**src/rtl/fetch_unit.sv**
```systemverilog
// Instruction fetch stage: owns the PC, drives the icache request and fills the IF/ID register.
// Latency: a hit in the request cycle lands on instr/npc/valid at the next edge; 1 instr/cycle on hits.
// Backpressure: stall holds IF/ID and PC with the request still asserted; a miss inserts bubbles.
module fetch_unit #(
  parameter logic [31:0] PC_INIT = 32'h00000000
) (
  input  logic        CLK,
  input  logic        RST,
  input  logic        ihit,
  input  logic [31:0] imemload,
  output logic        imemREN,
  output logic [31:0] imemaddr,
  input  logic        stall,
  input  logic        redirect,
  input  logic [31:0] redirect_pc,
  input  logic        halt,
  output logic [31:0] instr,
  output logic [31:0] npc,
  output logic        valid,
  output logic        halted
);

  // SQUASH: a redirect arrived mid-miss, so the old request is finished
  // (address held stable) before jumping to the pending target.
  typedef enum logic [1:0] {FETCH, SQUASH, HALTED} state_t;

  state_t      r_state, w_state;
  logic [31:0] r_pc, w_pc;
  logic [31:0] r_pend_pc, w_pend_pc;
  logic [31:0] r_instr, w_instr;
  logic [31:0] r_npc, w_npc;
  logic        r_valid, w_valid;
  logic        r_miss, w_miss;   // previous cycle requested r_pc without a hit
  logic [31:0] w_pc_inc;
  logic [31:0] w_rpc;

  assign w_pc_inc = r_pc + 32'd4;
  // Targets are word aligned; low two bits are dropped.
  assign w_rpc    = redirect_pc & ~32'h3;

  assign imemREN  = (r_state != HALTED) && !RST;
  assign imemaddr = r_pc;
  assign instr    = r_instr;
  assign npc      = r_npc;
  assign valid    = r_valid;
  assign halted   = (r_state == HALTED);

  // Next-state and next IF/ID contents, priority ordered per state.
  always_comb begin
    w_state   = r_state;
    w_pc      = r_pc;
    w_pend_pc = r_pend_pc;
    w_instr   = r_instr;
    w_npc     = r_npc;
    w_valid   = r_valid;
    w_miss    = r_miss;
    case (r_state)
      FETCH: begin
        if (halt) begin
          w_state = HALTED;
          w_valid = 1'b0;
          w_instr = 32'd0;
          w_miss  = 1'b0;
        end else if (redirect && (ihit || !r_miss)) begin
          w_pc    = w_rpc;
          w_valid = 1'b0;
          w_instr = 32'd0;
          w_miss  = 1'b0;
        end else if (redirect) begin
          w_pend_pc = w_rpc;
          w_state   = SQUASH;
          w_valid   = 1'b0;
          w_instr   = 32'd0;
          w_miss    = 1'b0;
        end else if (stall) begin
          // Request stays up at the same address; track whether it is still missing.
          w_miss = !ihit;
        end else if (ihit) begin
          w_instr = imemload;
          w_npc   = w_pc_inc;
          w_valid = 1'b1;
          w_pc    = w_pc_inc;
          w_miss  = 1'b0;
        end else begin
          w_valid = 1'b0;
          w_instr = 32'd0;
          w_miss  = 1'b1;
        end
      end
      SQUASH: begin
        w_valid = 1'b0;
        if (halt) begin
          w_state = HALTED;
        end else if (ihit) begin
          // A redirect on the very cycle the stale word returns is the newest target.
          w_pc    = redirect ? w_rpc : r_pend_pc;
          w_state = FETCH;
        end else if (redirect) begin
          w_pend_pc = w_rpc;
        end
      end
      HALTED: begin
        w_valid = 1'b0;
      end
      default: begin
        w_state = FETCH;
      end
    endcase
  end

  // State and IF/ID registers; reset abandons any outstanding request.
  always_ff @(posedge CLK or posedge RST) begin
    if (RST) begin
      r_state   <= FETCH;
      r_pc      <= PC_INIT;
      r_pend_pc <= 32'd0;
      r_instr   <= 32'd0;
      r_npc     <= 32'd0;
      r_valid   <= 1'b0;
      r_miss    <= 1'b0;
    end else begin
      r_state   <= w_state;
      r_pc      <= w_pc;
      r_pend_pc <= w_pend_pc;
      r_instr   <= w_instr;
      r_npc     <= w_npc;
      r_valid   <= w_valid;
      r_miss    <= w_miss;
    end
  end

endmodule

```
**config.mk**
```make
export PLATFORM = asap7
export DESIGN_NAME = fetch_unit
export DESIGN_NICKNAME = d
export VERILOG_FILES = /design/src/rtl/fetch_unit.sv
export SDC_FILE = /design/constraint.sdc
export NUM_CORES = 1
export LEC_CHECK = 0
export ABC_AREA = 1
export BUFFER_PORTS_ARGS = -buffer_cell BUFx2_ASAP7_75t_R
export CORE_ASPECT_RATIO = 1.5
export CORE_MARGIN = 1.5
export CORE_UTILIZATION = 38
export CORNER = TC
export DETAILED_ROUTE_END_ITERATION = 8
export GPL_TIMING_DRIVEN = 0
export PLACE_DENSITY = 0.6
export REMOVE_ABC_BUFFERS = 1
export SYNTH_ARGS = -nofsm -noshare
export SYNTH_HDL_FRONTEND = slang
export SYNTH_SLANG_ARGS = --single-unit
```
**constraint.sdc**
```tcl
# times in ps, capacitances in fF
create_clock -name CLK -period 410 [get_ports CLK]
set_input_delay 82 -clock CLK [delete_from_list [all_inputs] [get_ports CLK]]
set_output_delay 82 -clock CLK [all_outputs]
set_load 5 [all_outputs]
```
==> impl_metrics.ini, run 1 <==
[status]
status = completed

[cells_and_area]
fillers = 1661
post-route-util = 0.479
seq_area_sq_um = 50.0
final_cell_area_sq_um = 140
final_layout_size_suffix_gt1_frac = 0.245
syn_to_final_growth_pct = 23.4
finalNonFillerCells = 1299
multiInputGateArea_sq_um = 54.0
nNetsFinal = 1202
diodes = 0

[die]
start_util = 0.388
die_w_um = 17.1
die-area_sq_um = 414
boundaryPins = 169
die_h_um = 24.2
core_area_sq_um = 293
rows = 77

[yosys]
synthXorXnorAreaFrac = 0.0282
synth-simple-area-share = 0.202
syn_area_per_cell_sq_um = 0.133
synth_fa_ha_area_frac = 0
postSynthCellCount = 852
synth-main-ff-cell = DFFASRHQNx1
ys_types = 31
ys_warn_count = 1
synth-seq-area-share = 0.441
synth_comb_area_leader = compound AO/OA/AOI/OAI gates
synth_area_sq_um = 114
synth-compound-area-share = 0.239
yosysTopAreaCell = DFFASRHQNx1
synthDominantCellAreaShare = 0.441
synthTopCellsByArea = DFFASRHQNx1 44%, NOR2x1 11%, AO21x1 7.5%
ys_ff_latch = 132
async_reset_ff_frac = 1.00

[placement]
gp_congestion = 0.557
hpwlAfterDp_mm = 2.10
placed_cells = 1259
place_area_sq_um = 134
io_buffers = 166

[clock_tree]
cts_buffer_depth = 2
clock_sinks = 132
clock-root-buffer = BUFx4
cts_tree = done
ctsHoldBuffers = 0
cts_max_level = 4
clock_latency_ps = 86
numCtsBuffers = 17
clk_pin_slew_ps = 16

[setup_path]
critical_path.max_fanout = 52
cp_num_buf_inv = 4
cp.required_ps = 466
start_kind = input pin
cp-end-kind = flip-flop
critPathKind = in2reg
max_stage_delay_ps = 55
cp_common_cell = AO21x2
cp_top_family = buffers and inverters
cp.arrival_ps = 455
crit_slowest_cell = AO21x2
worstPathCellList = BUFx2, CKINVDCx8, AO21x2, BUFx16f, AO21x2, NAND2x2, BUFx3, OAI21x1, OAI22x1

[drt]
first_pass_iters = 4
vias_per_cell = 6.69
drt_iter0_drc = 156
wire_per_inst_um = 2.35
ant_nets = 0
remaining_drc_errors = 0
dr_total_vias = 8685
drt-total-wl_mm = 3.06

[global_routing]
grt_max_degree = 53
grt_pass1_wl_mm = 4.58
track_usage = 0.0891
grt_pass1_vias = 8017
grt.overflow.total = 0

[run]
cap_viol_max_count = 0

[sta]
finalMaxSlewViolations = 0
rsz0062_at_grt = false
min_period_over_period = 0.973
fmax_mhz = 2510
clock_skew_ps = 5.25
min_period_ps = 399
relSlewSlack = 0.338
worstMarginPinSlew_ps = 212
final-setup-viol-count = 0
hold_slack_ps = 13.6
final-hold-violation-count = 0

[power]
p_per_area_nw_per_um2 = 11800
finalPower_uw = 1650
leakagePower_uw = 0.0951
vdd_ir_drop_max_mv = 3.13

[hold_path]
worstHoldPathType = in2async
-- metal layers --
metal,GRT usage,vias to the layer above,share of wire,wire [um]
M4,0.0456,92,0.12,361
M6,0,0,0,0
M7,0,-,0,0
M2,0.176,4860,0.34,1040
M1,-,3195,-,-
M3,0.187,536,0.51,1550
M5,0.0274,2,0.034,104
-- synthesized netlist by cell type (all sizes together), types with 2 or more instances --
master,number
NOR2,144
INV,139
DFFASRHQN,132
AO21,97
NAND2,58
OAI21,55
BUF,50
AO32,34
AOI21,34
OR3,28
XOR2,20
OA21,19
AND2,10
AO22,10
AND3,6
NAND3,5
OA22,2
OAI22,2
OR4,2
-- metrics by stage --
step	setup slack [ps]	setup TNS, ps
2_1_floorplan	-324	-16970
3_3_place_gp	-659	-55254
3_5_place_dp	-303	-19008
4_1_cts	18.1	0
5_1_grt	0.0651	0
6_report	10.9	0
-- cell type report --
type	count	area share
timing repair buffer	176	0.102
multi-input combinational	534	0.385
sequential	132	0.357
clock inverter	10	0.00603
clock buffer	22	0.0307
inverter	139	0.0467
tap	154	0.0320
tie	132	0.0412
-- cells by family after synthesis --
kind of cell / Yosys count
AOI/OAI and AO/OA: 256
xor gates and xnor gates: 20
buffers and inverters: 189
DFF: 132
and+or+nand+nor: 254
other: 1
-- final timing paths --
| kind | from | end | slack, ps | cells past startpoint |
|---|---|---|---|---|
| setup / recovery | redirect | imemaddr[5] | 11 | 9 |
| max in group asynchronous | RST | imemaddr[24] | 268 | 4 |
| hold reg to reg | r_pend_pc[9] | r_pend_pc[9] | 56 | 1 |
| setup reg to reg | r_state[1] | imemaddr[5] | 16 | 5 |
| min in group CLK | imemload[9] | instr[9] | 17 | 2 |
| hold / removal | RST | instr[8] | 14 | 2 |
-- cells in the final DEF (no fill, tap or decap), types with 2 or more instances in the layout --
master,Yosys,layout
OAI21x1,55,55
BUFx16f,0,3
INVx1,134,131
OA22x2,2,2
AOI21x1,34,34
AO32x1,34,34
NAND3x1,5,5
INVx2,4,3
TIEHIx1,1,132
OR3x1,28,28
DFFASRHQNx1,132,132
NAND2x2,1,3
BUFx3,4,4
AO21x1,97,94
AO22x1,10,10
OR4x1,2,2
NAND2x1,57,56
AND3x1,6,6
OAI22x1,2,2
AND2x2,10,10
XOR2x2,20,20
AO21x2,0,3
INVx4,0,5
INVx3,1,7
NOR2x1,141,140
BUFx10,0,20
BUFx8,0,3
OA21x2,19,19
NOR2x2,3,7
BUFx2,42,166
-- power breakdown --
part / internal, uW / switching, uW / leakage, uW / total [uW]
sequential: 476 / 96.2 / 0.0218 / 572
clock: 226 / 165 / 0.00733 / 391
combinational: 262 / 425 / 0.0659 / 687
-- repair_timing --
item / CTS / global route
resized for setup: 18 / 0
setup buffers: 4 / 0
endpoints found under the setup margin: 97 / 0
-- state kept, by name, indices dropped and copies added (netlist names) --
name	cells
r_pend_pc	32
npc	32
imemaddr	32
instr	32
r_miss	1
r_state	2
valid	1
No activity file was read; power rests on OpenSTA's default activity.
==> run 2, diff against run 1 <==
--- a/config.mk
+++ b/config.mk
@@ -9,11 +9,11 @@
 export BUFFER_PORTS_ARGS = -buffer_cell BUFx2_ASAP7_75t_R
 export CORE_ASPECT_RATIO = 1.5
 export CORE_MARGIN = 1.5
-export CORE_UTILIZATION = 38
+export CORE_UTILIZATION = 51
 export CORNER = TC
 export DETAILED_ROUTE_END_ITERATION = 8
 export GPL_TIMING_DRIVEN = 0
-export PLACE_DENSITY = 0.6
+export PLACE_DENSITY = 0.76
 export REMOVE_ABC_BUFFERS = 1
 export SYNTH_ARGS = -nofsm -noshare
 export SYNTH_HDL_FRONTEND = slang
==> run 2 against run 1 <==
Sequential cell count is the same. Critical endpoint unchanged. Wire length is 6.2% lower. Non-clock buffer count shrank 3. Largest cell class unchanged. Fmax up 0.86%. Clock skew increased by 0.70 ps. Global-route usage rose by 1.9 points. Register-to-register slack gained 7 ps.
==> impl_metrics.ini, run 2 (synthesis results as in run 1) <==
[cells_and_area]
layout_commonest_cell = BUFx2
mostFrequentLayoutCells = 166 x BUFx2, 140 x NOR2x1, 132 x DFFASRHQNx1, 132 x TIEHIx1, 131 x INVx1
syn_to_final_growth_pct = 22.6
diodes = 0
final_cell_area_sq_um = 139
fillers = 1258
finalNonFillerCells = 1275
final_layout_size_suffix_gt1_frac = 0.243
nNetsFinal = 1199

[sta]
clock_skew_ps = 5.95
min_period_over_period = 0.965
finalMaxSlewViolations = 0
fmax_mhz = 2530
final-hold-violation-count = 0
fin_ws_ps = 14.3
final-setup-viol-count = 0
min_period_ps = 396
rsz0062_at_grt = false
relSlewSlack = 0.374
worstMarginPinSlew_ps = 200

[clock_tree]
numCtsBuffers = 17
cts_tree = done
clock_latency_ps = 86
cts_max_level = 4
clock_sinks = 132
clk_pin_slew_ps = 16
cts_buffer_depth = 2
clock-root-buffer = BUFx4

[drt]
first_pass_iters = 4
vias_per_cell = 6.76
drt-total-wl_mm = 2.87
drt_iter0_drc = 194
dr_total_vias = 8614
remaining_drc_errors = 0
wire_per_inst_um = 2.25
ant_nets = 0

[setup_path]
cp_num_buf_inv = 4
critPathKind = in2reg
max_stage_delay_ps = 53
cp_common_cell = AO21x2
critical_path.max_fanout = 52
cp.arrival_ps = 450
worstPathCellList = BUFx2, CKINVDCx8, AO21x2, BUFx16f, AO21x2, NAND2x2, BUFx3, OAI21x1, OAI22x1
cp.required_ps = 464
cp-end-kind = flip-flop
cp_top_family = buffers and inverters
crit_slowest_cell = AO21x2
start_kind = input pin

[global_routing]
grt.overflow.total = 0
grt_pass1_vias = 8107
grt_pass1_wl_mm = 4.38
grt_max_degree = 59
track_usage = 0.109

[placement]
place_area_sq_um = 133
placed_cells = 1238
hpwlAfterDp_mm = 2.01
io_buffers = 166
dp_slack_ps = -285
gp_congestion = 0.559

[die]
start_util = 0.517
die-area_sq_um = 323
rows = 67
boundaryPins = 169
die_w_um = 15.2
core_area_sq_um = 220
die_h_um = 21.3

[power]
vdd_ir_drop_max_mv = 3.34
leakagePower_uw = 0.0945
p_per_area_nw_per_um2 = 11900

[hold_path]
worstHoldPathType = in2async

[run]
cap_viol_max_count = 0

[status]
status = completed
[run 2: changes by cell type in the layout (fill, tap and decap cells not counted), sizes merged]
cell  previous run  this run
INV            148       147
BUF            198       195
[run 2: metrics by stage]
step	total power, uW	setup TNS (ps)	utilization	hold WS, ps
2_1_floorplan	1100	-16970	-	52.5
3_3_place_gp	1250	-51007	0.597	54.6
3_5_place_dp	1260	-16328	0.605	55.7
4_1_cts	1660	0	0.633	13.2
5_1_grt	1710	0	0.634	11.3
6_report	1650	0	0.634	13.4
[run 2: path summary, 6_finish.rpt]
path,startpoint,endpoint,slack [ps],depth (start not counted)
setup reg to reg,r_state[1],npc[11],22,7
min in group CLK,imemload[28],instr[28],18,2
max in group asynchronous,RST,npc[26],299,3
hold reg to reg,r_pend_pc[28],r_pend_pc[28],56,1
setup / recovery,redirect,imemaddr[5],14,9
hold / removal,RST,instr[1],13,2
[run 2: routing by layer]
layer  vias up  global-route usage  wire length [um]
M1        3188                   -                 -
M2        4707               0.208               876
M3         633               0.236              1500
M4          84              0.0523               387
M5           2              0.0304               100
M6           0                   0                 0
M7           -                   0                 0
[run 2: cell type report]
class,count,area [sq um],area share
inverter,139,6.55,0.0470
timing repair buffer,173,13.9,0.0997
tie,132,5.77,0.0415
clock inverter,9,0.802,0.00576
clock buffer,22,4.36,0.0313
multi-input combinational,534,54.0,0.388
sequential,132,50.0,0.359
tap,134,3.91,0.0281
[run 2: report_power, final]
part,leakage [uW],switching [uW],total (uW),internal (uW)
Sequential,0.0218,97.0,573,476
Combinational,0.0653,423,684,261
Clock,0.00744,164,394,229
Total,0.0945,684,1650,967
[run 2: what timing repair did]
item,CTS,global route
hold buffers,0,0
gates cloned,4,0
endpoints found under the setup margin,97,32
gates resized for setup,15,3
setup buffers,2,0
pin swaps,3,0
==> run 3, diff against run 2 <==
--- a/config.mk
+++ b/config.mk
@@ -8,7 +8,7 @@
 export ABC_AREA = 1
 export BUFFER_PORTS_ARGS = -buffer_cell BUFx2_ASAP7_75t_R
 export CORE_ASPECT_RATIO = 1.5
-export CORE_MARGIN = 1.5
+export CORE_MARGIN = 0.5
 export CORE_UTILIZATION = 51
 export CORNER = TC
 export DETAILED_ROUTE_END_ITERATION = 8
==> run 3 against run 2 <==
Register-to-register slack improved by 7 ps. Non-clock buffer count rose by 1. Worst hold slack got worse by 4.3 ps. First-iteration DRC count fell by 4.1%. Fmax fell by 0.75%. Clock power rose by 2%. Sequential cell count did not move. Via count rose by 2.1%. Sequential power barely moved. Combinational power barely moved. Global-route usage rose by 2.5 points. Core utilization rose by 0.41 points. Critical endpoint unchanged. Largest power group unchanged.
==> impl_metrics.ini, run 3 (synthesis results as in run 1) <==
[status]
status = completed

[setup_path]
cp.required_ps = 466
r2r-start = r_state[1]
ff2ff_path_depth = 5
ff2ff_setup_slack_ps = 29
cp.arrival_ps = 454
critical_path.max_fanout = 53
cp_common_cell = AO21x2
worst-path-stages = 8
worstPathCellList = BUFx2, INVx6, AO21x2, AO21x2, NAND2x2, BUFx3, OAI21x1, OAI22x1
cp-end-kind = flip-flop
endpoint = imemaddr[5]
cp_num_buf_inv = 3
cp_top_family = compound AO/OA/AOI/OAI gates
startpoint = redirect
start_kind = input pin
crit_slowest_cell = AO21x2
critPathKind = in2reg
r2r-end = imemaddr[5]
max_stage_delay_ps = 67

[drt]
m3WireLength_mm = 1.48
route.m4.wl_um = 327
first_pass_iters = 5
vias_per_cell = 6.88
m2Wirelength_um = 831
ant_nets = 0
remaining_drc_errors = 0
routed.top_layer = M5
drt_iter0_drc = 186
dr_total_vias = 8799
wire_per_inst_um = 2.13
drt-total-wl_mm = 2.73

[die]
die_h_um = 19.3
die_w_um = 13.2
core_area_sq_um = 219
start_util = 0.519
die-area_sq_um = 254
boundaryPins = 169
rows = 67

[sta]
worstMarginPinSlew_ps = 180
final-hold-violation-count = 0
min_period_over_period = 0.972
rsz0062_at_grt = false
final-setup-viol-count = 0
fmax_mhz = 2510
fin_ws_ps = 11.3
finalMaxSlewViolations = 0
min_period_ps = 399
clock_skew_ps = 6.21
relSlewSlack = 0.438

[power]
p_per_area_nw_per_um2 = 11900
leakagePower_uw = 0.0952
finalPower_uw = 1660
vdd_ir_drop_max_mv = 3.49

[clock_tree]
cts_tree = done
clock_latency_ps = 86
clock-root-buffer = BUFx4
cts_buffer_depth = 2
clock_sinks = 132
cts_max_level = 4
numCtsBuffers = 17
clk_pin_slew_ps = 15

[cells_and_area]
final_layout_size_suffix_gt1_frac = 0.245
mostFrequentLayoutCells = 166 x BUFx2, 140 x NOR2x1, 132 x DFFASRHQNx1, 132 x TIEHIx1, 131 x INVx1
layout_commonest_cell = BUFx2
nNetsFinal = 1202
syn_to_final_growth_pct = 22.9
diodes = 0

[global_routing]
grt.overflow.total = 0
grt_pass1_vias = 8210
grt_pass1_wl_mm = 4.23
grt_max_degree = 61
track_usage = 0.134

[placement]
gp_congestion = 0.563
hpwlAfterDp_mm = 1.81
dp_slack_ps = -261
io_buffers = 166

[hold_path]
worstHoldPathType = in2async

[run]
cap_viol_max_count = 0
-- run 3: cell count changes in the layout (fill, tap and decap cells not counted), sizes merged --
cell	change
CKINVDC	-1
AO21	+1
BUF	+2
NOR2	+1
INV	+1
-- run 3: routing by layer --
| layer | GRT usage | up-vias |
|---|---|---|
| M1 | - | 3198 |
| M2 | 0.267 | 4814 |
| M3 | 0.300 | 684 |
| M4 | 0.0489 | 103 |
| M5 | 0.0348 | 0 |
| M6 | 0 | 0 |
| M7 | 0 | - |
-- run 3: metrics by stage --
stage / area, sq um / std cells / util / hold WS [ps] / TNS, ps
6_report: 140 / 1279 / 0.638 / 9.13 / 0
5_1_grt: 140 / 1279 / 0.638 / 5.41 / 0
4_1_cts: 139 / 1277 / 0.636 / 8.57 / 0
3_5_place_dp: 133 / 1238 / 0.607 / 55.3 / -15923
3_3_place_gp: 131 / 1233 / 0.600 / 54.7 / -51271
2_1_floorplan: 115 / 933 / - / 52.5 / -16970
-- run 3: timing repair --
| action | 4_1_cts | 5_1_grt |
|---|---|---|
| setup buffers | 1 | 2 |
| pin swaps | 4 | 0 |
| hold buffers | 0 | 0 |
| gates resized for setup | 14 | 5 |
| setup endpoints to repair | 97 | 26 |
| gates cloned | 6 | 0 |
-- run 3: area by class of cell --
| class | instances | area [sq um] |
|---|---|---|
| fillers | 1205 | 79.3 |
| multi-input cells | 536 | 54.2 |
| flip-flops and latches | 132 | 50.0 |
| repair buffers | 174 | 14.0 |
| inverters | 139 | 6.36 |
| tie cells | 132 | 5.77 |
| clock buffers | 23 | 4.53 |
| well taps | 134 | 3.91 |
| clock inverters | 9 | 0.773 |
-- run 3: worst min path at each step --
stage / startpoint / to / slack (ps) / cells past startpoint
6_report: RST / instr[7] / 9 / 2
5_1_grt: RST / instr[7] / 5 / 2
4_1_cts: RST / instr[7] / 9 / 2
3_5_place_dp: r_pend_pc[1] / r_pend_pc[1] / 55 / 1
3_3_place_gp: r_pend_pc[0] / r_pend_pc[0] / 55 / 1
2_1_floorplan: r_pend_pc[0] / r_pend_pc[0] / 53 / 1
-- run 3: worst reg2reg max path, stage by stage (launching register included) --
cell and delay, ps:
DFFASRHQNx1 87, INVx1 32, NOR2x2 63, INVx3 74
OA211x2 87, OAI22x1 14
-- run 3: where the power goes --
part | switching (uW) | internal [uW]
registers | 95.7 | 476
clock network | 165 | 237
logic | 423 | 261
total | 683 | 974
